This design was run with a modified .lib file in place of the original IHP SG13G2 PDK's. Gate delays, capacitances and power were changed (see the excerpt below), so these are not the results of the original IHP SG13G2. The PDK's .lef, .gds and wire RC files are unchanged.

===== config.mk =====
export PLATFORM = ihp-sg13g2
export DESIGN_NAME = snitch_dma_cmd_seq
export DESIGN_NICKNAME = d
export VERILOG_FILES = /design/src/rtl/snitch_dma_cmd_seq.sv
export SDC_FILE = /design/constraint.sdc
export NUM_CORES = 1
export LEC_CHECK = 0
export ABC_AREA = 1
export BUFFER_PORTS_ARGS = -buffer_cell sg13g2_buf_2
export CAP_MARGIN = 20
export CORE_ASPECT_RATIO = 0.6
export CORE_MARGIN = 24
export CORE_UTILIZATION = 57
export CTS_CLUSTER_DIAMETER = 40
export DETAILED_ROUTE_END_ITERATION = 8
export GPL_TIMING_DRIVEN = 0
export LIB_FILES = /design/modified/sg13g2_stdcell_typ_1p20V_25C.lib
export PLACE_DENSITY = 0.89
export SYNTH_ARGS = -nofsm -noshare
export SYNTH_HDL_FRONTEND = slang
export SYNTH_SLANG_ARGS = --single-unit
export TNS_END_PERCENT = 1

===== constraint.sdc =====
create_clock -name clk_i -period 2.87 [get_ports clk_i]
set_input_delay 0.1435 -clock clk_i [delete_from_list [all_inputs] [get_ports clk_i]]
set_output_delay 0.1435 -clock clk_i [all_outputs]
set_load 0.05 [all_outputs]

===== src/rtl/snitch_dma_cmd_seq.sv =====
// -----------------------------------------------------------------------------
// snitch_dma_cmd_seq
//
// Hardware initiator for the Snitch DMA accelerator interface. A complete
// transfer descriptor is accepted in one handshake. It is then replayed as the
// DMSRC / DMDST / [DMSTR / DMREP] / DMCPY request sequence on the accelerator
// request channel. The transfer ID returned by DMCPY is captured. When the
// descriptor asks for it, DMSTAT (completed_id) is polled until that transfer
// has completed. The outcome is reported on the done channel.
//
// Ports
//   clk_i, rst_ni           clock, synchronous active-low reset
//   desc_*                  descriptor valid/ready handshake and fields
//   done_valid_o/ready_i    completion handshake
//   done_tid_o/error_o      captured transfer ID and error flag
//   acc_q*                  accelerator request channel (one request in flight)
//   acc_p*                  accelerator response channel (always ready)
//   busy_o                  sequencer is not idle
//
// AddrWidth must be > 32 and <= 64. DataWidth must be >= 32.
// -----------------------------------------------------------------------------
module snitch_dma_cmd_seq #(
  parameter int unsigned AddrWidth = 48,
  parameter int unsigned DataWidth = 64,
  parameter logic [31:0] AccAddr   = 32'd0,
  parameter logic [4:0]  QId       = 5'd1,
  parameter int unsigned PollGap   = 4
) (
  input  logic                 clk_i,
  input  logic                 rst_ni,
  // descriptor
  input  logic                 desc_valid_i,
  output logic                 desc_ready_o,
  input  logic [AddrWidth-1:0] desc_src_i,
  input  logic [AddrWidth-1:0] desc_dst_i,
  input  logic [DataWidth-1:0] desc_num_bytes_i,
  input  logic [DataWidth-1:0] desc_stride_src_i,
  input  logic [DataWidth-1:0] desc_stride_dst_i,
  input  logic [DataWidth-1:0] desc_num_reps_i,
  input  logic                 desc_decouple_i,
  input  logic                 desc_twod_i,
  input  logic                 desc_wait_i,
  // completion
  output logic                 done_valid_o,
  input  logic                 done_ready_i,
  output logic [31:0]          done_tid_o,
  output logic                 done_error_o,
  // accelerator request
  output logic [31:0]          acc_qaddr_o,
  output logic [4:0]           acc_qid_o,
  output logic [31:0]          acc_qdata_op_o,
  output logic [DataWidth-1:0] acc_qdata_arga_o,
  output logic [DataWidth-1:0] acc_qdata_argb_o,
  output logic [AddrWidth-1:0] acc_qdata_argc_o,
  output logic                 acc_qvalid_o,
  input  logic                 acc_qready_i,
  // accelerator response
  input  logic [DataWidth-1:0] acc_pdata_i,
  input  logic [4:0]           acc_pid_i,
  input  logic                 acc_perror_i,
  input  logic                 acc_pvalid_i,
  output logic                 acc_pready_o,
  output logic                 busy_o
);

  // Snitch DMA instruction encodings (riscv_instr::DM*) with all register
  // fields left at zero; the frontend decodes funct7 and the opcode only.
  localparam logic [31:0] OpDmSrc  = 32'h0000_002b;
  localparam logic [31:0] OpDmDst  = 32'h0200_002b;
  localparam logic [31:0] OpDmCpy  = 32'h0600_002b;
  localparam logic [31:0] OpDmStat = 32'h0a00_002b;
  localparam logic [31:0] OpDmStr  = 32'h0c00_002b;
  localparam logic [31:0] OpDmRep  = 32'h0e00_002b;

  // The gap counter holds PollGap-1 down to 0.
  localparam int unsigned   GapW    = (PollGap > 32'd1) ? $clog2(PollGap) : 32'd1;
  localparam logic [GapW-1:0] GapLoad = GapW'((PollGap > 32'd0) ? (PollGap - 32'd1) : 32'd0);

  typedef enum logic [3:0] {
    StIdle    = 4'd0,
    StSrc     = 4'd1,
    StDst     = 4'd2,
    StStr     = 4'd3,
    StRep     = 4'd4,
    StCpy     = 4'd5,
    StCpyRsp  = 4'd6,
    StPoll    = 4'd7,
    StPollRsp = 4'd8,
    StGap     = 4'd9,
    StDone    = 4'd10
  } state_e;

  // Lower address word, zero-extended to operand width.
  function automatic logic [DataWidth-1:0] addr_lo(input logic [AddrWidth-1:0] addr);
    return DataWidth'(addr[31:0]);
  endfunction

  // Upper address bits, zero-extended to operand width.
  function automatic logic [DataWidth-1:0] addr_hi(input logic [AddrWidth-1:0] addr);
    return DataWidth'(addr[AddrWidth-1:32]);
  endfunction

  state_e                 state_q, state_d;
  logic [AddrWidth-1:0]   src_q, src_d;
  logic [AddrWidth-1:0]   dst_q, dst_d;
  logic [DataWidth-1:0]   num_bytes_q, num_bytes_d;
  logic [DataWidth-1:0]   stride_src_q, stride_src_d;
  logic [DataWidth-1:0]   stride_dst_q, stride_dst_d;
  logic [DataWidth-1:0]   num_reps_q, num_reps_d;
  logic                   decouple_q, decouple_d;
  logic                   twod_q, twod_d;
  logic                   wait_q, wait_d;
  logic [31:0]            tid_q, tid_d;
  logic                   err_q, err_d;
  logic [GapW-1:0]        gap_cnt_q, gap_cnt_d;

  logic                   req_valid_s;
  logic                   req_hs_s;
  logic                   rsp_err_s;
  logic [31:0]            poll_diff_s;
  logic                   poll_done_s;
  logic                   unused_pdata_s;

  // Response judgement shared by the DMCPY and DMSTAT response states.
  assign rsp_err_s   = acc_perror_i | (acc_pid_i != QId);
  // Wrap-safe "completed_id is past tid": signed difference strictly positive.
  assign poll_diff_s = acc_pdata_i[31:0] - tid_q;
  assign poll_done_s = ~poll_diff_s[31] & (poll_diff_s != 32'd0);
  assign req_hs_s    = req_valid_s & acc_qready_i;

  assign unused_pdata_s = ^acc_pdata_i[DataWidth-1:32];

  // Next-state and register-update logic for the sequencer.
  always_comb begin
    state_d      = state_q;
    src_d        = src_q;
    dst_d        = dst_q;
    num_bytes_d  = num_bytes_q;
    stride_src_d = stride_src_q;
    stride_dst_d = stride_dst_q;
    num_reps_d   = num_reps_q;
    decouple_d   = decouple_q;
    twod_d       = twod_q;
    wait_d       = wait_q;
    tid_d        = tid_q;
    err_d        = err_q;
    gap_cnt_d    = gap_cnt_q;

    case (state_q)
      StIdle: begin
        if (desc_valid_i) begin
          src_d        = desc_src_i;
          dst_d        = desc_dst_i;
          num_bytes_d  = desc_num_bytes_i;
          stride_src_d = desc_stride_src_i;
          stride_dst_d = desc_stride_dst_i;
          num_reps_d   = desc_num_reps_i;
          decouple_d   = desc_decouple_i;
          twod_d       = desc_twod_i;
          wait_d       = desc_wait_i;
          state_d      = StSrc;
        end else begin
          state_d = StIdle;
        end
      end

      StSrc: begin
        if (req_hs_s) begin
          state_d = StDst;
        end else begin
          state_d = StSrc;
        end
      end

      StDst: begin
        if (req_hs_s) begin
          state_d = twod_q ? StStr : StCpy;
        end else begin
          state_d = StDst;
        end
      end

      StStr: begin
        if (req_hs_s) begin
          state_d = StRep;
        end else begin
          state_d = StStr;
        end
      end

      StRep: begin
        if (req_hs_s) begin
          state_d = StCpy;
        end else begin
          state_d = StRep;
        end
      end

      StCpy: begin
        if (req_hs_s) begin
          state_d = StCpyRsp;
        end else begin
          state_d = StCpy;
        end
      end

      StCpyRsp: begin
        if (acc_pvalid_i) begin
          if (rsp_err_s) begin
            err_d   = 1'b1;
            tid_d   = 32'd0;
            state_d = StDone;
          end else begin
            tid_d   = acc_pdata_i[31:0];
            state_d = wait_q ? StPoll : StDone;
          end
        end else begin
          state_d = StCpyRsp;
        end
      end

      StPoll: begin
        if (req_hs_s) begin
          state_d = StPollRsp;
        end else begin
          state_d = StPoll;
        end
      end

      StPollRsp: begin
        if (acc_pvalid_i) begin
          if (rsp_err_s) begin
            err_d   = 1'b1;
            state_d = StDone;
          end else if (poll_done_s) begin
            state_d = StDone;
          end else if (PollGap == 32'd0) begin
            state_d = StPoll;
          end else begin
            gap_cnt_d = GapLoad;
            state_d   = StGap;
          end
        end else begin
          state_d = StPollRsp;
        end
      end

      StGap: begin
        if (gap_cnt_q == {GapW{1'b0}}) begin
          state_d = StPoll;
        end else begin
          gap_cnt_d = gap_cnt_q - GapW'(32'd1);
          state_d   = StGap;
        end
      end

      StDone: begin
        if (done_ready_i) begin
          err_d   = 1'b0;
          state_d = StIdle;
        end else begin
          state_d = StDone;
        end
      end

      default: begin
        state_d = StIdle;
      end
    endcase
  end

  // Output decode: handshakes and request payload depend on registered state only.
  always_comb begin
    desc_ready_o     = 1'b0;
    done_valid_o     = 1'b0;
    req_valid_s      = 1'b0;
    acc_qaddr_o      = 32'd0;
    acc_qid_o        = 5'd0;
    acc_qdata_op_o   = 32'd0;
    acc_qdata_arga_o = {DataWidth{1'b0}};
    acc_qdata_argb_o = {DataWidth{1'b0}};

    case (state_q)
      StIdle: begin
        desc_ready_o = 1'b1;
      end
      StSrc: begin
        req_valid_s      = 1'b1;
        acc_qdata_op_o   = OpDmSrc;
        acc_qdata_arga_o = addr_lo(src_q);
        acc_qdata_argb_o = addr_hi(src_q);
      end
      StDst: begin
        req_valid_s      = 1'b1;
        acc_qdata_op_o   = OpDmDst;
        acc_qdata_arga_o = addr_lo(dst_q);
        acc_qdata_argb_o = addr_hi(dst_q);
      end
      StStr: begin
        req_valid_s      = 1'b1;
        acc_qdata_op_o   = OpDmStr;
        acc_qdata_arga_o = stride_src_q;
        acc_qdata_argb_o = stride_dst_q;
      end
      StRep: begin
        req_valid_s      = 1'b1;
        acc_qdata_op_o   = OpDmRep;
        acc_qdata_arga_o = num_reps_q;
      end
      StCpy: begin
        req_valid_s      = 1'b1;
        acc_qdata_op_o   = OpDmCpy;
        acc_qdata_arga_o = num_bytes_q;
        acc_qdata_argb_o = DataWidth'({twod_q, decouple_q});
      end
      StPoll: begin
        // Status index 0 selects completed_id.
        req_valid_s      = 1'b1;
        acc_qdata_op_o   = OpDmStat;
      end
      StDone: begin
        done_valid_o = 1'b1;
      end
      default: begin
        desc_ready_o = 1'b0;
      end
    endcase

    if (req_valid_s) begin
      acc_qaddr_o = AccAddr;
      acc_qid_o   = QId;
    end else begin
      acc_qaddr_o = 32'd0;
      acc_qid_o   = 5'd0;
    end
  end

  assign acc_qvalid_o     = req_valid_s;
  assign acc_qdata_argc_o = {AddrWidth{1'b0}};
  // Responses are always accepted so stray ones (e.g. from before a reset) drain.
  assign acc_pready_o     = 1'b1;
  assign busy_o           = (state_q != StIdle);
  assign done_tid_o       = tid_q;
  assign done_error_o     = err_q;

  // State and descriptor registers with synchronous active-low reset.
  always_ff @(posedge clk_i) begin
    if (!rst_ni) begin
      state_q      <= StIdle;
      src_q        <= {AddrWidth{1'b0}};
      dst_q        <= {AddrWidth{1'b0}};
      num_bytes_q  <= {DataWidth{1'b0}};
      stride_src_q <= {DataWidth{1'b0}};
      stride_dst_q <= {DataWidth{1'b0}};
      num_reps_q   <= {DataWidth{1'b0}};
      decouple_q   <= 1'b0;
      twod_q       <= 1'b0;
      wait_q       <= 1'b0;
      tid_q        <= 32'd0;
      err_q        <= 1'b0;
      gap_cnt_q    <= {GapW{1'b0}};
    end else begin
      state_q      <= state_d;
      src_q        <= src_d;
      dst_q        <= dst_d;
      num_bytes_q  <= num_bytes_d;
      stride_src_q <= stride_src_d;
      stride_dst_q <= stride_dst_d;
      num_reps_q   <= num_reps_d;
      decouple_q   <= decouple_d;
      twod_q       <= twod_d;
      wait_q       <= wait_d;
      tid_q        <= tid_d;
      err_q        <= err_d;
      gap_cnt_q    <= gap_cnt_d;
    end
  end

endmodule


===== ihp-sg13g2_excerpts/config.mk =====
# Excerpt of ihp-sg13g2/config.mk
# The design's config.mk overrides what is set with ?=.
export DONT_USE_CELLS += \
sg13g2_lgcp_1 \
sg13g2_sighold \
sg13g2_slgcp_1 \
sg13g2_dfrbp_2
export IO_PLACER_V ?= Metal2
export IO_PLACER_H ?= Metal3
export MIN_ROUTING_LAYER    ?= Metal2
export MAX_ROUTING_LAYER    ?= Metal5

===== ihp-sg13g2_excerpts/tech.lef =====
# Excerpt of ihp-sg13g2/lef/sg13g2_tech.lef
LAYER Metal2
  TYPE ROUTING ;
  DIRECTION VERTICAL ;
  PITCH 0.48 ;
  WIDTH 0.20 ;
END Metal2
LAYER Metal3
  TYPE ROUTING ;
  DIRECTION HORIZONTAL ;
  PITCH 0.42 ;
  WIDTH 0.20 ;
END Metal3
LAYER Metal4
  TYPE ROUTING ;
  DIRECTION VERTICAL ;
  PITCH 0.48 ;
  WIDTH 0.20 ;
END Metal4
LAYER Metal5
  TYPE ROUTING ;
  DIRECTION HORIZONTAL ;
  PITCH 0.42 ;
  WIDTH 0.20 ;
END Metal5
# Excerpt of ihp-sg13g2/lef/sg13g2_stdcell.lef
SITE CoreSite
  CLASS CORE ;
  SIZE 0.48 BY 3.78 ;
END CoreSite

===== ihp-sg13g2_excerpts/setRC.tcl =====
# Excerpt of ihp-sg13g2/setRC.tcl
# Resistance in kohm and capacitance in pF, per um of wire. Final timing uses extracted values instead.
set_layer_rc -layer Metal2 -resistance 2.53519E-03 -capacitance 1.69121E-04
set_layer_rc -layer Metal3 -resistance 1.54329E-03 -capacitance 1.82832E-04
set_layer_rc -layer Metal4 -resistance 6.31424E-04 -capacitance 1.66454E-04
set_layer_rc -layer Metal5 -resistance 6.84051E-04 -capacitance 8.57431E-05
set_wire_rc -signal -resistance 2.07259E-03 -capacitance 1.73072E-04
set_wire_rc -clock -resistance 2.48603E-03 -capacitance 1.44812E-04

===== ihp-sg13g2_excerpts/modified/cells.lib =====
/* modified .lib (not the original values) */
/* An excerpt, not the whole library; the values are the modified ones that the flow read. Cells:
   for some kinds of gate, the type with the most instances after synthesis of the first run. Some
   cells of the worst setup path after layout of the first run are included. Delay tables are given
   for some arcs of that path, cut to the rows and columns near its slews and loads. Of an arc's
   conditions, only those that set its delay on the path are kept. The other tables are samples, cut
   to their first index points. Other cells, attributes and tables are omitted. */
/* /design/modified/sg13g2_stdcell_typ_1p20V_25C.lib (modified) */
library (sg13g2_stdcell_typ_1p20V_25C) {
  delay_model : table_lookup;
  capacitive_load_unit (1,pf);
  leakage_power_unit : "1pW";
  time_unit : "1ns";
  voltage_unit : "1V";
  nom_voltage : 1.2;
  power_lut_template (POWER_7x7ds1) {
    variable_1 : input_transition_time;
    variable_2 : total_output_net_capacitance;
  }
  lu_table_template (TIMING_DELAY_7x7ds1) {
    variable_1 : input_net_transition;
    variable_2 : total_output_net_capacitance;
  }
  power_lut_template (passive_POWER_7x1ds1) {
    variable_1 : input_transition_time;
  }
  cell (sg13g2_a21oi_1) {
    area : 9.072;
    cell_leakage_power : 112.187;
    pin (Y) {
      direction : "output";
      function : "!((A1*A2)+B1)";
      internal_power () {
        related_pin : "B1";
        rise_power (POWER_7x7ds1) {
          index_1 ("0.0186, 0.0966");
          index_2 ("0.001, 0.0234");
          values ( \
            "0.00240321, 0.0028827", \
            "0.00233951, 0.00261601" \
          );
        }
      }
    }
    pin (A1) {
      direction : "input";
      capacitance : 0.00325503;
    }
    pin (A2) {
      direction : "input";
      capacitance : 0.00329345;
    }
    pin (B1) {
      direction : "input";
      capacitance : 0.00310855;
    }
  }
  cell (sg13g2_a22oi_1) {
    area : 10.8486;
    pin (Y) {
      direction : "output";
      function : "!((A1*A2)+(B1*B2))";
      timing () {
        related_pin : "B2";
        timing_sense : negative_unate;
        timing_type : combinational;
        when : "(A1 * !A2)";
        cell_fall (TIMING_DELAY_7x7ds1) {
          index_1 ("0.0966, 0.174, 0.3294");
          index_2 ("0.001, 0.0234, 0.039");
          values ( \
            "0.0562593, 0.160194, 0.221032", \
            "0.0697281, 0.194135, 0.258826", \
            "0.0879669, 0.24727, 0.322879" \
          );
        }
      }
    }
    pin (A1) {
      direction : "input";
      capacitance : 0.0033519;
    }
    pin (A2) {
      direction : "input";
      capacitance : 0.00334335;
    }
    pin (B1) {
      direction : "input";
      capacitance : 0.0032809;
    }
    pin (B2) {
      direction : "input";
      capacitance : 0.00325662;
    }
  }
  cell (sg13g2_and3_1) {
    area : 12.7008;
    cell_leakage_power : 65.9979;
    pin (X) {
      direction : "output";
      function : "(A*B*C)";
      timing () {
        related_pin : "A";
        timing_sense : positive_unate;
        timing_type : combinational;
        cell_rise (TIMING_DELAY_7x7ds1) {
          index_1 ("0.0186, 0.0966");
          index_2 ("0.001, 0.0234");
          values ( \
            "0.0710213, 0.130751", \
            "0.096143, 0.156276" \
          );
        }
      }
    }
    pin (A) {
      direction : "input";
      capacitance : 0.00271322;
    }
    pin (B) {
      direction : "input";
      capacitance : 0.00269042;
    }
    pin (C) {
      direction : "input";
      capacitance : 0.00269905;
    }
  }
  cell (sg13g2_buf_1) {
    area : 7.2576;
    cell_leakage_power : 51.849;
    pin (X) {
      direction : "output";
      function : "A";
    }
    pin (A) {
      direction : "input";
      capacitance : 0.00271607;
    }
  }
  cell (sg13g2_buf_2) {
    area : 9.072;
    pin (X) {
      direction : "output";
      function : "A";
      timing () {
        related_pin : "A";
        timing_sense : positive_unate;
        timing_type : combinational;
        cell_rise (TIMING_DELAY_7x7ds1) {
          index_1 ("0.0186, 0.0966, 0.174, 0.3294");
          index_2 ("0.0468, 0.078");
          values ( \
            "0.0984376, 0.132574", \
            "0.128484, 0.162583", \
            "0.148535, 0.182686", \
            "0.179179, 0.212775" \
          );
        }
      }
    }
    pin (A) {
      direction : "input";
      capacitance : 0.00314311;
    }
  }
  cell (sg13g2_dfrbpq_1) {
    area : 48.9888;
    cell_leakage_power : 490.095;
    pin (Q) {
      direction : "output";
      function : "IQ";
      timing () {
        related_pin : "CLK";
        timing_sense : non_unate;
        timing_type : rising_edge;
        cell_rise (TIMING_DELAY_7x7ds1) {
          index_1 ("0.0186, 0.0966");
          index_2 ("0.001, 0.0234");
          values ( \
            "0.117234, 0.166167", \
            "0.145412, 0.194776" \
          );
        }
      }
    }
    pin (CLK) {
      direction : "input";
      capacitance : 0.00368367;
      internal_power () {
        rise_power (passive_POWER_7x1ds1) {
          index_1 ("0.0186, 0.0966, 0.174");
          values ( \
            "0.0132562, 0.0127926, 0.0128243" \
          );
        }
      }
    }
    pin (D) {
      direction : "input";
      capacitance : 0.00188809;
    }
    pin (RESET_B) {
      direction : "input";
      capacitance : 0.00676526;
    }
    ff (IQ,IQN) {
      clear : "RESET_B'";
      clocked_on : "CLK";
      next_state : "D";
    }
  }
  cell (sg13g2_inv_1) {
    area : 5.4432;
    cell_leakage_power : 39.062;
    pin (Y) {
      direction : "output";
      function : "!(A)";
      timing () {
        related_pin : "A";
        timing_sense : negative_unate;
        timing_type : combinational;
        cell_fall (TIMING_DELAY_7x7ds1) {
          index_1 ("0.0186, 0.0966");
          index_2 ("0.001, 0.0234, 0.039");
          values ( \
            "0.0129245, 0.0468963, 0.0692952", \
            "0.0257947, 0.0766025, 0.101063" \
          );
        }
      }
    }
    pin (A) {
      direction : "input";
      capacitance : 0.00392841;
    }
  }
  cell (sg13g2_nand2_1) {
    area : 7.2576;
    cell_leakage_power : 38.9979;
    pin (Y) {
      direction : "output";
      function : "!(A*B)";
      timing () {
        related_pin : "A";
        timing_sense : negative_unate;
        timing_type : combinational;
        cell_rise (TIMING_DELAY_7x7ds1) {
          index_1 ("0.0186, 0.0966");
          index_2 ("0.001, 0.0234");
          values ( \
            "0.0140852, 0.0538534", \
            "0.0270975, 0.0802981" \
          );
        }
      }
    }
    pin (A) {
      direction : "input";
      capacitance : 0.00421346;
    }
    pin (B) {
      direction : "input";
      capacitance : 0.00434806;
    }
  }
  cell (sg13g2_nor2_1) {
    area : 7.2576;
    cell_leakage_power : 56.388;
    pin (Y) {
      direction : "output";
      function : "!(A+B)";
      timing () {
        related_pin : "B";
        timing_sense : negative_unate;
        timing_type : combinational;
        cell_rise (TIMING_DELAY_7x7ds1) {
          index_1 ("0.0186, 0.0966");
          index_2 ("0.001, 0.0234");
          values ( \
            "0.019494, 0.0923362", \
            "0.0320751, 0.111753" \
          );
        }
      }
    }
    pin (A) {
      direction : "input";
      capacitance : 0.00304068;
    }
    pin (B) {
      direction : "input";
      capacitance : 0.00291906;
    }
  }
  cell (sg13g2_o21ai_1) {
    area : 9.072;
    cell_leakage_power : 65.8528;
    pin (Y) {
      direction : "output";
      function : "!((A1+A2)*B1)";
      timing () {
        related_pin : "B1";
        timing_sense : negative_unate;
        timing_type : combinational;
        when : "(!A1 * A2)";
        cell_rise (TIMING_DELAY_7x7ds1) {
          index_1 ("0.0966, 0.174");
          index_2 ("0.001, 0.0234");
          values ( \
            "0.0294953, 0.086881", \
            "0.0368823, 0.108235" \
          );
        }
      }
      internal_power () {
        related_pin : "B1";
        rise_power (POWER_7x7ds1) {
          index_1 ("0.0186, 0.0966, 0.174");
          index_2 ("0.001, 0.0234, 0.039");
          values ( \
            "0.00203685, 0.00265452, 0.00264535", \
            "0.00185239, 0.00237064, 0.00241751", \
            "0.00203072, 0.00219666, 0.00236066" \
          );
        }
      }
    }
    pin (A1) {
      direction : "input";
      capacitance : 0.00451788;
    }
    pin (A2) {
      direction : "input";
      capacitance : 0.0044764;
    }
    pin (B1) {
      direction : "input";
      capacitance : 0.0043009;
    }
  }
  cell (sg13g2_tiehi) {
    area : 7.2576;
    cell_leakage_power : 33.0977;
    pin (L_HI) {
      direction : "output";
      function : "1";
    }
  }
  cell (sg13g2_xnor2_1) {
    area : 14.5152;
    cell_leakage_power : 163.604;
    pin (Y) {
      direction : "output";
      function : "!(A^B)";
      timing () {
        related_pin : "A";
        timing_sense : non_unate;
        timing_type : combinational;
        cell_rise (TIMING_DELAY_7x7ds1) {
          index_1 ("0.0186, 0.0966");
          index_2 ("0.001, 0.0234");
          values ( \
            "0.0495005, 0.169638", \
            "0.0745634, 0.198911" \
          );
        }
      }
    }
    pin (A) {
      direction : "input";
      capacitance : 0.00747698;
    }
    pin (B) {
      direction : "input";
      capacitance : 0.00676745;
    }
  }
}

Results with the modified .lib:
# After elaboration in Yosys (flattened, before gate mapping)
# Cells that the tools add are included.
dict set report word_totals {
  ff_bits 394
  elab_cells 83
  output_inout_bits 283
  input_bits 431
}
dict set report op_classes {
  mux 34
  n_reduce_logical 12
  bitwise 4
  n_addsub 2
  n_eq_ne 18
}
# cell n
set ops {}
lappend ops {{64-bit one-hot mux with 5 select lines} 1}
lappend ops {{64-bit one-hot mux with 4 select lines} 1}
lappend ops {{28-bit one-hot mux with 6 select lines} 1}
lappend ops {{4-bit one-hot mux with 11 select lines} 1}
lappend ops {{32-bit two-way mux} 1}
lappend ops {{32-bit nonzero test} 1}
lappend ops {{32-bit subtractor} 1}
lappend ops {{4-bit two-way mux} 7}
lappend ops {{4-bit by 3-bit == test with 1-bit output, second input constant} 4}
lappend ops {{2-bit two-way mux} 8}
lappend ops {{4-bit == test, second input constant} 3}
lappend ops {{2-bit != test, second input constant} 5}
lappend ops {{1-bit two-way mux} 9}
lappend ops {{3-bit two-way mux} 3}
lappend ops {{4-bit by 2-bit == test with 1-bit output, second input constant} 2}
lappend ops {{6-bit OR reduction} 1}
lappend ops {{5-bit by 1-bit != test with 1-bit output, second input constant} 1}
lappend ops {{5-bit AND reduction} 1}
lappend ops {{4-bit by 1-bit == test with 1-bit output, second input constant} 1}
lappend ops {{4-bit zero test} 1}
lappend ops {{2-bit by 1-bit != test with 1-bit output, second input constant} 2}
lappend ops {{2-bit one-hot mux with 2 select lines} 1}
lappend ops {{2-bit AND reduction} 2}
lappend ops {{4-bit AND reduction} 1}
lappend ops {{9 further kinds} 11}

# Logic depth before layout (Yosys ltp)
# Gate-level depths: netlist of the first run.
dict set report logic_depth {
  word_depth 7
  depth_mapped 39
  ltp_nobuf 39
}

# Worst setup path before layout of the first run
# OpenSTA, ideal clock, no wires.
dict set report synth_path {
  path_kind {reg2reg}
  from {register tid_q[2] (netlist: done_tid_o[2])}
  to {register gap_cnt_q[0]}
  required_ns 2.784
  stages_incl_launch_ff 33
  slack_ns 1.521
  arrival_time_ns 1.264
  period_less_slack_ns 1.349
  path_buffers 0
  setup_time_ns 0.086
  path_cell_list {dfrbpq_1 > nor2_2 > nor2_2 > nor2_1 > inv_1 > nor2b_2 > nor2b_1 > nor2b_2 > nor3_2 > nor2b_2 > nor2b_1 > nor2b_2 > nor2b_2 > nor2b_2 > nor2b_1 > nor2_1 > nor3_1 > nand2b_1 > nor3_1 > nand2_1 > nor3_1 > nand2_1 > nor3_2 > nand2_1 > nor3_1 > nand3_1 > nor3_2 > nor2b_2 > nor2b_2 > nor2b_2 > nor2b_2 > nor2b_2 > nor2b_2}
}
dict set report synth_between {
  elab_chain_cells 5
}
# item line
set synth_rtl {}
lappend synth_rtl {{start: declaration} 113} ;# logic [31:0] tid_q, tid_d;
lappend synth_rtl {{start signal: assignment} 373} ;# tid_q <= tid_d;
lappend synth_rtl {{32-bit subtractor (*)} 127} ;# assign poll_diff_s = acc_pdata_i[31:0] - tid_q;
lappend synth_rtl {{32-bit nonzero test or 1-bit NOT (tied branches)} 128} ;# assign poll_done_s = ~poll_diff_s[31] & (poll_diff_s != 32'd0);
lappend synth_rtl {{1-bit bitwise AND (*)} 128}
lappend synth_rtl {{2-bit != test (no line) (*)} --}
lappend synth_rtl {{5-bit AND reduction (no line) (*)} --}
lappend synth_rtl {{end signal: assignment} 361} ;# gap_cnt_q <= {GapW{1'b0}};
lappend synth_rtl {{end signal: assignment} 375} ;# gap_cnt_q <= gap_cnt_d;
lappend synth_rtl {{end: declaration} 115} ;# logic [GapW-1:0] gap_cnt_q, gap_cnt_d;
# Every way passes the cells marked *; elsewhere a longest branch is shown, timed or not.
# A chain may end at the register's enable or synchronous reset.

# Worst setup path after layout of the first run
dict set report layout_path {
  from {register state_q[2]}
  to {output port acc_qdata_arga_o[48]}
}
dict set report layout_between {
  elab_chain_cells 2
}
# item line
set layout_rtl {}
lappend layout_rtl {{start: declaration} 103} ;# state_e state_q, state_d;
lappend layout_rtl {{start signal: assignment} 349} ;# state_q <= StIdle;
lappend layout_rtl {{start signal: assignment} 363} ;# state_q <= state_d;
lappend layout_rtl {{4-bit by 3-bit == test with 1-bit output (tied with other cells)} 283} ;# case (state_q)
lappend layout_rtl {{64-bit one-hot mux with 5 select lines (*)} 283}
lappend layout_rtl {{end: declaration} 52} ;# output logic [DataWidth-1:0] acc_qdata_arga_o,
# Marks and branches as above.

# Cells and area after synthesis of the first run, for the excerpt's cell types
# cell_type n area_um2
set synth_cells_by_type {}
lappend synth_cells_by_type {inv_1 503 2737.9}
lappend synth_cells_by_type {o21ai_1 405 3674.2}
lappend synth_cells_by_type {dfrbpq_1 394 19301.6}
lappend synth_cells_by_type {a21oi_1 377 3420.1}
lappend synth_cells_by_type {buf_1 285 2068.4}
lappend synth_cells_by_type {nor2_1 155 1124.9}
lappend synth_cells_by_type {a22oi_1 129 1399.5}
lappend synth_cells_by_type {nand2_1 127 921.7}
lappend synth_cells_by_type {xnor2_1 3 43.5}
lappend synth_cells_by_type {and3_1 1 12.7}
lappend synth_cells_by_type {buf_2 1 9.1}
lappend synth_cells_by_type {tiehi 1 7.3}
lappend synth_cells_by_type {{types not in the excerpt (18)} 259 2659.9}
lappend synth_cells_by_type {total 2640 37380.8}

# Cell delays on the worst setup path of the routed design of the first run
# Extracted parasitics: loads include the wires, and delays are computed at the effective capacitance, not at the whole load.
dict set report layout_launch {
  path_kind {reg2out}
  launch_clk_at_ns 0.2500
}
# cell_type arc edge_in_out wire_delay_in_ns input_slew_ns fanout output_load_pF arc_delay_ns
set layout_path_arcs {}
lappend layout_path_arcs {dfrbpq_1 {CLK to Q} {rise to rise} 0.0000 0.0204 1 0.0065 0.1299}
lappend layout_path_arcs {buf_4 {A to X} {rise to rise} 0.0001 0.0277 5 0.0277 0.0759}
lappend layout_path_arcs {inv_1 {A to Y} {rise to fall} 0.0005 0.0337 2 0.0077 0.0265}
lappend layout_path_arcs {nor2_1 {B to Y} {fall to rise} 0.0000 0.0206 3 0.0152 0.0659}
lappend layout_path_arcs {inv_1 {A to Y} {rise to fall} 0.0001 0.0773 7 0.0321 0.0823}
lappend layout_path_arcs {nor2_1 {B to Y} {fall to rise} 0.0006 0.0710 1 0.0060 0.0452}
lappend layout_path_arcs {buf_1 {A to X} {rise to rise} 0.0001 0.0407 6 0.0427 0.1386}
lappend layout_path_arcs {buf_1 {A to X} {rise to rise} 0.0018 0.1397 3 0.0312 0.1424}
lappend layout_path_arcs {buf_1 {A to X} {rise to rise} 0.0003 0.1038 8 0.0842 0.2493}
lappend layout_path_arcs {buf_1 {A to X} {rise to rise} 0.0014 0.2695 3 0.0150 0.1282}
lappend layout_path_arcs {buf_1 {A to X} {rise to rise} 0.0002 0.0574 8 0.0509 0.1621}
lappend layout_path_arcs {a22oi_1 {B2 to Y} {rise to fall} 0.0011 0.1654 1 0.0135 0.1361}
lappend layout_path_arcs {o21ai_1 {B1 to Y} {fall to rise} 0.0003 0.1145 1 0.0134 0.0645}
lappend layout_path_arcs {buf_2 {A to X} {rise to rise} 0.0003 0.1033 1 0.0569 0.1405}
dict set report layout_path_end {
  arrival_time_ns 1.8454
  required_ns 2.7265
  slack_ns 0.8811
}

Results with the modified .lib:
==> metrics.md, run 1 <==
| Metric | Value |
|---|---|
| Status | `finished, violations left` |
| Failing checks | `max-fanout violations` |
| Pwr Density | `355 nW/um2` |
| Register area | `19300 um2` |
| Top sig layer | `Metal5` |
| CTS Buf Count | `77` |
| Largest net degree at the start of global routing | `17` |
| CTS clk-pin slew, worst paths | `0.02 ns` |
| CP max-delay cell | `buf_1` |
| Share of post-route cells with drive strength above 1 | `0.179` |
| First DRT Iteration DRCs | `3505` |
| Setup-failing EPs final | `0` |
| Max Clk Rate | `0.503 GHz` |
| Gr usage total | `0.206` |
| Antenna violations before repair | `2` |
| Final Critical Period | `1.99 ns` |
| Maximum VDD drop | `8.92 mV` |
| Final hold viol count | `0` |
| Yosys warnings | `1` |
| CTS sink cnt | `394` |
| CP max stage delay | `0.25 ns` |
| Port buffer count | `570` |
| Metal2 Wirelength | `70000 um` |
| Vias in the first global route | `24600` |
| First-pass GRT wire length | `212000 um` |
| Die W | `379 um` |
| Die area | `93300 um2` |
| Area growth from synthesis to layout | `48.1%` |
| Tapcells | `0` |
| GRT overflow | `0` |
| Post-route ant nets | `0` |
| Setup bufs post-CTS | `0` |
| Top cell by count, worst path | `buf_1` |
| Max_slew headroom | `0.858` |
| Critical Path RT | `2.73 ns` |
| Core area | `63700 um2` |
| Seq/Total Area, Yosys | `0.516` |
| Fillers | `1967` |
| Hold Buf Count CTS | `219` |
| Post-Syn Instances | `2640` |
| Crit start category | `flop` |
| NumNets Final | `4620` |
| Clock Latency Late Sink | `0.26 ns` |
| Die height | `246 um` |
| H-tree depth | `4` |
| Clock root cell | `buf_16` |
| DRT Pass-1 Iters | `5` |
| Pleak | `662 nW` |
| Hold WS | `0.0259 ns` |
| Register bit total from synthesis | `394` |
| Initial Utilization | `0.587` |
| Critical path arrival | `1.85 ns` |
| Area occupied by multi-input gates | `13200 um2` |
| Row count | `51` |
| Worst-margin pin slew | `0.357 ns` |
| Cell area after synthesis | `37400 um2` |
| Setup TNS | `0 ns` |
| Detailed Route WL | `154000 um` |
| Drt drc | `0` |
| Routed wl Metal4 | `23600 um` |
| Kind of critical path | `flop to primary output` |
| Post-CTS resize count | `0` |
| Distinct cells, synth | `30` |
| Detailed placement HPWL | `107000 um` |
| Final Max Slew Viols | `0` |
| Routability cong. | `0.566` |
| Metal3 WL | `58700 um` |
| CP Max Fanout | `8` |
| CP cell instances | `buf_4 > inv_1 > nor2_1 > inv_1 > nor2_1 > buf_1 > buf_1 > buf_1 > buf_1 > buf_1 > a22oi_1 > o21ai_1 > buf_2` |
| Max-fanout violation count | `1` |
| CTS tree | `done` |
| Vias after detailed routing | `26300` |
| Skew final | `0.0113 ns` |
| Vias per std cell | `6.23` |
| Crit share post-route | `0.693` |
| Hold Crit Class | `input port to flop` |
| WL/cell | `36.4 um` |
| RSZ-0062 raised after global routing | `false` |
| IO Pins | `714` |
| Worst setup EP type | `primary output` |
| Max-cap violations | `0` |
| Avg Synthesized Cell Area | `14.2 um2` |
| Clock Path Buffers | `3` |
cell families (layout without fill, tap and decap cells):
group	count (synthesis)	after routing	share of synthesized area
AOI/OAI and AO/OA	915	915	0.229
xor gates and xnor gates	3	3	0.00116
buffers and inverters	794	1873	0.130
DFF	394	394	0.516
other	2	505	0.000388
and+or+nand+nor	532	532	0.123
power by group:
| group | switching, mW | total [mW] | internal (mW) |
|---|---|---|---|
| registers | 0.262 | 9.90 | 9.64 |
| logic | 1.32 | 2.13 | 0.808 |
| clock network | 2.51 | 7.60 | 5.09 |
state kept, by name, indices dropped and copies added (netlist names), 2 cells and up:
| register | count |
|---|---|
| num_bytes_q | 64 |
| num_reps_q | 64 |
| done_tid_o | 32 |
| state_q | 4 |
| stride_dst_q | 64 |
| src_q | 48 |
| dst_q | 48 |
| stride_src_q | 64 |
| gap_cnt_q | 2 |
synth_stat cells, drive strengths merged:
cell type	count	share of area
inv	507	0.074
o21ai	405	0.098
dfrbpq	394	0.52
a21oi	378	0.092
buf	287	0.056
nor2	189	0.040
a22oi	129	0.037
nand2	129	0.025
nor2b	116	0.031
nor3	41	0.012
nand3	31	0.0075
nand4	13	0.0038
nand2b	6	0.0015
nor4	4	0.0012
xnor2	3	0.0012
a21o	2	0.00068
nand3b	2	0.00068
a221oi	1	0.00039
and3	1	0.00034
tiehi	1	0.00019
tielo	1	0.00019
cell usage in the layout (no fill, tap or decap):
| cell type | count |
|---|---|
| nor2_1 | 155 |
| buf_4 | 1 |
| nor2_2 | 34 |
| dfrbpq_1 | 394 |
| nor2b_2 | 32 |
| nand2b_1 | 6 |
| a21oi_1 | 377 |
| antennanp | 1 |
| tiehi | 395 |
| nor4_1 | 4 |
| buf_1 | 448 |
| inv_1 | 512 |
| nor3_2 | 10 |
| nand4_1 | 13 |
| buf_16 | 84 |
| a21o_1 | 2 |
| nor2b_1 | 84 |
| o21ai_1 | 405 |
| and3_1 | 1 |
| nand2_2 | 2 |
| nand3_1 | 31 |
| xnor2_1 | 3 |
| buf_8 | 8 |
| a22oi_1 | 129 |
| a221oi_1 | 1 |
| dlygate4sd3_1 | 235 |
| inv_2 | 10 |
| nor3_1 | 31 |
| buf_2 | 571 |
| tielo | 109 |
| nand3b_1 | 2 |
| nand2_1 | 127 |
| inv_4 | 4 |
| a21oi_2 | 1 |
layout make-up:
type | count | area share
Clock inverter | 19 | 0.00239
Timing Repair Buffer | 968 | 0.184
Antenna cell | 1 | 0.0000983
Buffer | 287 | 0.0378
Inverter | 507 | 0.0500
Clock buffer | 92 | 0.0722
Tie cell | 504 | 0.0661
Sequential cell | 394 | 0.349
Multi-Input combinational cell | 1450 | 0.239
per-stage QoR:
| step | area (um2) | utilization | std cells | power [mW] | worst slack (ns) |
|---|---|---|---|---|---|
| 2_1_floorplan | 41000 | - | 3142 | 10.9 | 1.52 |
| 3_3_place_gp | 46200 | 0.726 | 3712 | 11.5 | 1.34 |
| 3_5_place_dp | 47400 | 0.744 | 3875 | 11.6 | 1.16 |
| 4_1_cts | 55100 | 0.865 | 4205 | 19.2 | 0.901 |
| 5_1_grt | 55400 | 0.870 | 4222 | 19.9 | 0.766 |
| 6_report | 55400 | 0.870 | 4222 | 19.6 | 0.881 |
worst paths after layout:
check,startpoint,to,slack [ns],cells after the start
worst max-delay path,state_q[2]$_SDFF_PN0_,acc_qdata_arga_o[48],0.88,13
worst min-delay path,desc_stride_dst_i[42],stride_dst_q[42]$_SDFFE_PN0P_,0.03,3
worst max register to register,state_q[3]$_SDFF_PN0_,num_reps_q[28]$_SDFFE_PN0P_,0.96,13
worst min register to register,done_error_o$_SDFFE_PN0P_,done_error_o$_SDFFE_PN0P_,0.23,2
routing by layer:
| metal | vias up | GRT usage |
|---|---|---|
| Metal3 | 2564 | 0.286 |
| Metal1 | 11400 | - |
| Metal2 | 12200 | 0.508 |
| Metal5 | - | 0.00263 |
| Metal4 | 112 | 0.0541 |
critical path, delay by kind of cell (launching register included):
kind	cells	cell delay [ns]
compound gates	2	0.20
buf+inv	9	1.15
flops	1	0.13
simple gates	2	0.12
No activity file was read; power rests on OpenSTA's default activity.
==> inputs of run 2 (changes only) <==
--- a/config.mk
+++ b/config.mk
@@ -10,12 +10,12 @@
 export CAP_MARGIN = 20
 export CORE_ASPECT_RATIO = 0.6
 export CORE_MARGIN = 24
-export CORE_UTILIZATION = 57
+export CORE_UTILIZATION = 48
 export CTS_CLUSTER_DIAMETER = 40
 export DETAILED_ROUTE_END_ITERATION = 8
 export GPL_TIMING_DRIVEN = 0
 export LIB_FILES = /design/modified/sg13g2_stdcell_typ_1p20V_25C.lib
-export PLACE_DENSITY = 0.89
+export PLACE_DENSITY = 0.8
 export SYNTH_ARGS = -nofsm -noshare
 export SYNTH_HDL_FRONTEND = slang
 export SYNTH_SLANG_ARGS = --single-unit
==> constraint.sdc (replaced) <==
create_clock -name clk_i -period 1.6 [get_ports clk_i]
set_input_delay 0.08 -clock clk_i [delete_from_list [all_inputs] [get_ports clk_i]]
set_output_delay 0.08 -clock clk_i [all_outputs]
set_load 0.05 [all_outputs]
Results with the modified .lib:
==> run 2 against run 1 <==
First-iteration DRC count decreased by 22%. The flow still finishes with violations (max-fanout violations). Combinational power grew 94%. Critical endpoint is now acc_qdata_arga_o[28]. Highest routed layer unchanged. Final area rose by 5.3%. Register-to-register slack worse by 0.86 ns. Clock power is 80% higher. Via count is 0.93% lower.
==> metrics.md, run 2 (synthesized netlist as in run 1, its figures left out) <==
| Metric | Value |
|---|---|
| H-tree depth | `4` |
| Setup bufs post-CTS | `0` |
| Drt drc | `0` |
| First DRT Iteration DRCs | `2742` |
| Detailed placement HPWL | `110000 um` |
| Port buffer count | `570` |
| Worst-margin pin slew | `0.314 ns` |
| First-pass GRT wire length | `214000 um` |
| Critical path startpoint | `state_q[2]$_SDFF_PN0_` |
| Final hold viol count | `0` |
| Leading cell types in the layout, fill and taps excluded | `buf_2, inv_1, o21ai_1` |
| R2r startpoint | `state_q[3]$_SDFF_PN0_` |
| Critical Path RT | `1.52 ns` |
| Post-route ant nets | `0` |
| Worst setup EP type | `primary output` |
| Gr usage total | `0.181` |
| Top cell by count, worst path | `buf_2` |
| # diodes | `0` |
| Max-fanout violation count | `1` |
| Most common cell after layout, fill and taps aside | `buf_2` |
| Failing checks | `max-fanout violations` |
| Setup-failing EPs final | `0` |
| Total power draw | `35.6 mW` |
| CP Max Fanout | `8` |
| CTS sink cnt | `394` |
| CP max stage delay | `0.18 ns` |
| Crit share post-route | `0.952` |
| Clock Latency Late Sink | `0.26 ns` |
| Initial Utilization | `0.491` |
| IO Pins | `714` |
| NumNets Final | `4777` |
| Die area | `108000 um2` |
| Core area | `76200 um2` |
| Clock root cell | `buf_16` |
| Vias after detailed routing | `26100` |
| WL/cell | `35.6 um` |
| Vias per std cell | `5.94` |
| Kind of critical path | `flop to primary output` |
| Crit start category | `flop` |
| CTS Buf Count | `81` |
| Die W | `408 um` |
| Largest net degree at the start of global routing | `17` |
| Status | `finished, violations left` |
| RSZ-0062 raised after global routing | `true` |
| Pleak | `1000 nW` |
| GRT overflow | `0` |
| CP cell instances | `buf_4 > inv_1 > nor2_1 > inv_2 > nor2_1 > buf_2 > buf_1 > buf_2 > a22oi_1 > nand3_1 > buf_2` |
| CTS clk-pin slew, worst paths | `0.02 ns` |
| Max-cap violations | `0` |
| Maximum VDD drop | `17.1 mV` |
| Skew final | `0.0117 ns` |
| Hold Crit Class | `input port to flop` |
| Die height | `264 um` |
| Area growth from synthesis to layout | `55.9%` |
| Routability cong. | `0.575` |
| Max_slew headroom | `0.875` |
| CP max-delay cell | `buf_2` |
| Max Clk Rate | `0.656 GHz` |
| Hold_sp | `rst_ni` |
| Utilization after layout | `0.765` |
| Share of post-route cells with drive strength above 1 | `0.195` |
| CTS tree | `done` |
| Setup TNS | `0 ns` |
| Vias in the first global route | `24500` |
| Antenna violations before repair | `0` |
| DRT Pass-1 Iters | `5` |
| Detailed Route WL | `156000 um` |
| Final Max Slew Viols | `0` |
| Pwr Density | `611 nW/um2` |
| Tapcells | `0` |
| Final Critical Period | `1.52 ns` |
| Clock Path Buffers | `3` |
| Row count | `56` |
| Critical path arrival | `1.44 ns` |
==> run 2: cell count changes in the layout (fill, tap and decap cells not counted), sizes merged <==
cell / previous run / this run
inv: 526 / 533
antennanp: 1 / 0
dlygate4sd3: 235 / 389
==> run 2: critical path: cells and delay by family (launching register included) <==
| kind | cells | cell delay (ns) |
|---|---|---|
| AO/OA/AOI/OAI | 1 | 0.17 |
| AND/OR/NAND/NOR | 3 | 0.18 |
| buffers and inverters | 7 | 0.71 |
| flip-flops | 1 | 0.13 |
==> run 2: report_power, final <==
| group | switching (mW) | total, mW | internal (mW) |
|---|---|---|---|
| clock network | 4.52 | 13.7 | 9.20 |
| registers | 0.464 | 17.8 | 17.3 |
| logic | 2.42 | 4.13 | 1.71 |
| total | 7.40 | 35.6 | 28.2 |
==> run 2: area by class of cell <==
cell class / instances / area, um2
repair buffers: 1122 / 12900
clock buffers: 93 / 4020
fillers: 3058 / 17900
inverters: 507 / 2780
multi-input cells: 1450 / 13300
tie cells: 504 / 3660
flip-flops and latches: 394 / 19300
clock inverters: 26 / 187
plain buffers: 286 / 2110
==> run 2: worst paths after layout <==
path / slack, ns / to / cells past startpoint
worst max-delay path: 0.08 / acc_qdata_arga_o[28] / 11
worst min-delay path: 0.07 / dst_q[20]$_SDFFE_PN0P_ / 4
worst max register to register: 0.10 / src_q[27]$_SDFFE_PN0P_ / 12
worst min register to register: 0.24 / stride_dst_q[24]$_SDFFE_PN0P_ / 2
==> run 2: through the flow <==
step	instances	worst slack, ns	instance area (um2)	hold slack, ns
finish	4382	0.0763	58300	0.0722
global route	4382	-0.0138	58300	0.0411
CTS	4383	-0.00321	58100	0.0259
detailed placement	3875	-0.134	47400	0.210
global placement	3712	0.0491	46200	0.210
floorplan	3142	0.251	41000	0.160
==> run 2: layer usage <==
| metal | up-vias | routed length [um] | share of wire | global-route usage |
|---|---|---|---|---|
| Metal5 | - | 1140 | 0.0073 | 0.00224 |
| Metal4 | 97 | 18800 | 0.12 | 0.0361 |
| Metal3 | 2104 | 61700 | 0.40 | 0.263 |
| Metal2 | 12100 | 74300 | 0.48 | 0.445 |
| Metal1 | 11700 | - | - | - |
==> run 2: what timing repair did <==
action                                  in CTS  in global routing
endpoints found under the setup margin     228                365
hold buffers                               389                  0
gates resized for setup                     47                 69
hold endpoints to repair                   388                  0
pin swaps                                    3                  5
==> inputs of run 3 (changes only) <==
--- a/config.mk
+++ b/config.mk
@@ -10,12 +10,12 @@
 export CAP_MARGIN = 20
 export CORE_ASPECT_RATIO = 0.6
 export CORE_MARGIN = 24
-export CORE_UTILIZATION = 48
+export CORE_UTILIZATION = 53
 export CTS_CLUSTER_DIAMETER = 40
 export DETAILED_ROUTE_END_ITERATION = 8
 export GPL_TIMING_DRIVEN = 0
 export LIB_FILES = /design/modified/sg13g2_stdcell_typ_1p20V_25C.lib
-export PLACE_DENSITY = 0.8
+export PLACE_DENSITY = 0.84
 export SYNTH_ARGS = -nofsm -noshare
 export SYNTH_HDL_FRONTEND = slang
 export SYNTH_SLANG_ARGS = --single-unit
==> constraint.sdc (replaced) <==
create_clock -name clk_i -period 1.7 [get_ports clk_i]
set_input_delay 0.085 -clock clk_i [delete_from_list [all_inputs] [get_ports clk_i]]
set_output_delay 0.085 -clock clk_i [all_outputs]
set_load 0.05 [all_outputs]
Results with the modified .lib:
==> run 3 against run 2 <==
The run still ends with max-fanout violations unresolved. Die area shrank 8.1%. Global-route usage grew 1.9 points. Setup slack improved by 0.0032 ns. Combinational power down 5.8%. Power down 6.7%. Critical path depth stayed put. Core utilization rose by 7.9 points. Clock skew rose by 0.0039 ns. Final area shrank 0.63%. Non-clock buffer count up 1.
==> metrics.md, run 3 (synthesized netlist as in run 1, its figures left out) <==
| Metric | Value |
|---|---|
| Status | `finished, violations left` |
| Failing checks | `max-fanout violations` |
| Largest net degree at the start of global routing | `17` |
| Fin worst setup slack | `0.0795 ns` |
| Routability cong. | `0.579` |
| Largest delay share family, worst path | `buffers and inverters` |
| Internal Power | `26.2 mW` |
| Crit path buffers/inverters | `7` |
| Tapcells | `0` |
| Port buffer count | `570` |
| Kind of critical path | `flop to primary output` |
| Pwr Density | `574 nW/um2` |
| Skew final | `0.0156 ns` |
| Hold Crit Class | `input port to flop` |
| Worst reg-to-reg setup slack | `0.13 ns` |
| Die area | `99200 um2` |
| Final Cell Area | `57900 um2` |
| Most common cell after layout, fill and taps aside | `buf_2` |
| R2r startpoint | `state_q[1]$_SDFF_PN0_` |
| Metal2 GRT Util | `0.504` |
| Metal4 Use GR | `0.0519` |
| Area growth from synthesis to layout | `54.9%` |
| Clock Latency Late Sink | `0.26 ns` |
| Worst setup EP type | `primary output` |
| Row count | `53` |
| Critical path startpoint | `state_q[2]$_SDFF_PN0_` |
| CTS sink cnt | `394` |
| Pre-CTS setup slack | `-0.0694 ns` |
| Die W | `391 um` |
| Total power draw | `33.2 mW` |
| Switching share of power | `0.211` |
| Crit share post-route | `0.953` |
| Setup TNS | `0 ns` |
| NumNets Final | `4776` |
| Crit path depth | `11` |
| Critical path arrival | `1.54 ns` |
| Antenna violations before repair | `0` |
| Vias after detailed routing | `27000` |
| Critical Path RT | `1.62 ns` |
| CP max stage delay | `0.26 ns` |
| Clock power frac | `0.380` |
| Vias in the first global route | `25100` |
| Combinational cell fraction of total power | `0.117` |
| Max_slew headroom | `0.879` |
| Top Usage Layer GRT | `Metal2` |
| Cell Area, Placed | `47400 um2` |
| CTS tree | `done` |
| # diodes | `0` |
| DP Cell Count | `3875` |
| Utilization after layout | `0.844` |
| Max-fanout violation count | `1` |
| Core area | `68700 um2` |
| First DRT Iteration DRCs | `3458` |
| IO Pins | `714` |
| Fillers | `2365` |
| CP cell instances | `buf_4 > inv_1 > nor2_1 > inv_1 > nor2_1 > buf_2 > buf_1 > buf_1 > a22oi_1 > nand3_1 > buf_2` |
| Hold WS | `0.0603 ns` |
| Final Max Slew Viols | `0` |
| Gr usage total | `0.200` |
| CP max-delay cell | `buf_1` |
| Pleak | `755 nW` |
| Clock Path Buffers | `3` |
| Share of post-route cells with drive strength above 1 | `0.184` |
| Setup-failing EPs final | `0` |
| Max-cap violations | `0` |
| CP Max Fanout | `8` |
| WL/cell | `36.3 um` |
| Max Clk Rate | `0.617 GHz` |
| RSZ-0062 raised after global routing | `true` |
| H-tree depth | `4` |
| FF-to-FF End | `num_bytes_q[23]$_SDFFE_PN0P_` |
| Seq pwr share | `0.503` |
| CTS clk-pin slew, worst paths | `0.02 ns` |
| Detailed placement HPWL | `107000 um` |
| Maximum VDD drop | `11.1 mV` |
| Reg2reg path depth | `13` |
| Clock root cell | `buf_16` |
| CP Capture Point | `acc_qdata_arga_o[2]` |
| Die height | `254 um` |
| Post-route ant nets | `0` |
| First-pass GRT wire length | `220000 um` |
| Initial Utilization | `0.545` |
| Detailed Route WL | `158000 um` |
| Metal3 usage | `0.273` |
| Final hold viol count | `0` |
| DRT Pass-1 Iters | `5` |
| Final Critical Period | `1.62 ns` |
| Crit start category | `flop` |
| Leading cell types in the layout, fill and taps excluded | `buf_2, inv_1, buf_1, o21ai_1, tiehi` |
| Non-Filler Instances | `4371` |
| Sw Pwr | `7.00 mW` |
| CTS Buf Count | `79` |
| GRT overflow | `0` |
| Worst-margin pin slew | `0.302 ns` |
| Drt drc | `0` |
| Vias per std cell | `6.18` |
-- run 3: cell count changes in the layout (fill, tap and decap cells not counted), sizes merged --
cell,before,now
inv,533,527
buf,1112,1107
-- run 3: metal layers --
layer	routed length, um	vias up	share of wire
Metal1	-	11700	-
Metal3	60100	2636	0.38
Metal4	24300	92	0.15
Metal5	490	-	0.0031
Metal2	73600	12600	0.46
-- run 3: timing repair --
action | CTS | global route
endpoints found under the setup margin | 91 | 242
pin swaps | 2 | 3
hold buffers | 389 | 0
cloned | 0 | 0
endpoints found under the hold margin | 388 | 0
resized for setup | 14 | 45
setup buffers | 0 | 0
-- run 3: layout make-up --
class                   instances  area (um2)  area share
plain buffers                 287        2100      0.0363
tie cells                     504        3660      0.0632
multi-input cells            1450       13200       0.228
flip-flops and latches        394       19300       0.333
clock buffers                  87        3880      0.0670
clock inverters                20         147     0.00254
inverters                     507        2770      0.0478
repair buffers               1122       12800       0.222
-- run 3: how the worst min path moves through the flow --
stage	startpoint	endpoint	slack, ns	cells after the start
after floorplan	desc_dst_i[18]	dst_q[18]$_SDFFE_PN0P_	0.16	2
after global placement	desc_num_reps_i[40]	num_reps_q[40]$_SDFFE_PN0P_	0.21	3
after detailed placement	desc_stride_dst_i[33]	stride_dst_q[33]$_SDFFE_PN0P_	0.22	3
after CTS	done_ready_i	state_q[3]$_SDFF_PN0_	0.02	4
after global routing	done_ready_i	state_q[3]$_SDFF_PN0_	0.04	4
final	done_ready_i	state_q[3]$_SDFF_PN0_	0.06	4
-- run 3: power groups by stage --
| stage | registers, mW | logic [mW] | clock network [mW] |
|---|---|---|---|
| floorplan | 16.6 | 1.84 | 0 |
| CTS | 16.6 | 3.59 | 12.2 |
| global route | 16.7 | 4.10 | 12.9 |
| global placement | 16.7 | 2.66 | 0 |
| finish | 16.7 | 3.89 | 12.6 |
| detailed placement | 16.7 | 2.89 | 0 |
-- run 3: tightest hold or removal path, cell delays in order --
cell     delay (ns)
buf_2          0.05
nor2_1         0.06
nor4_1         0.04
nor2b_1        0.03
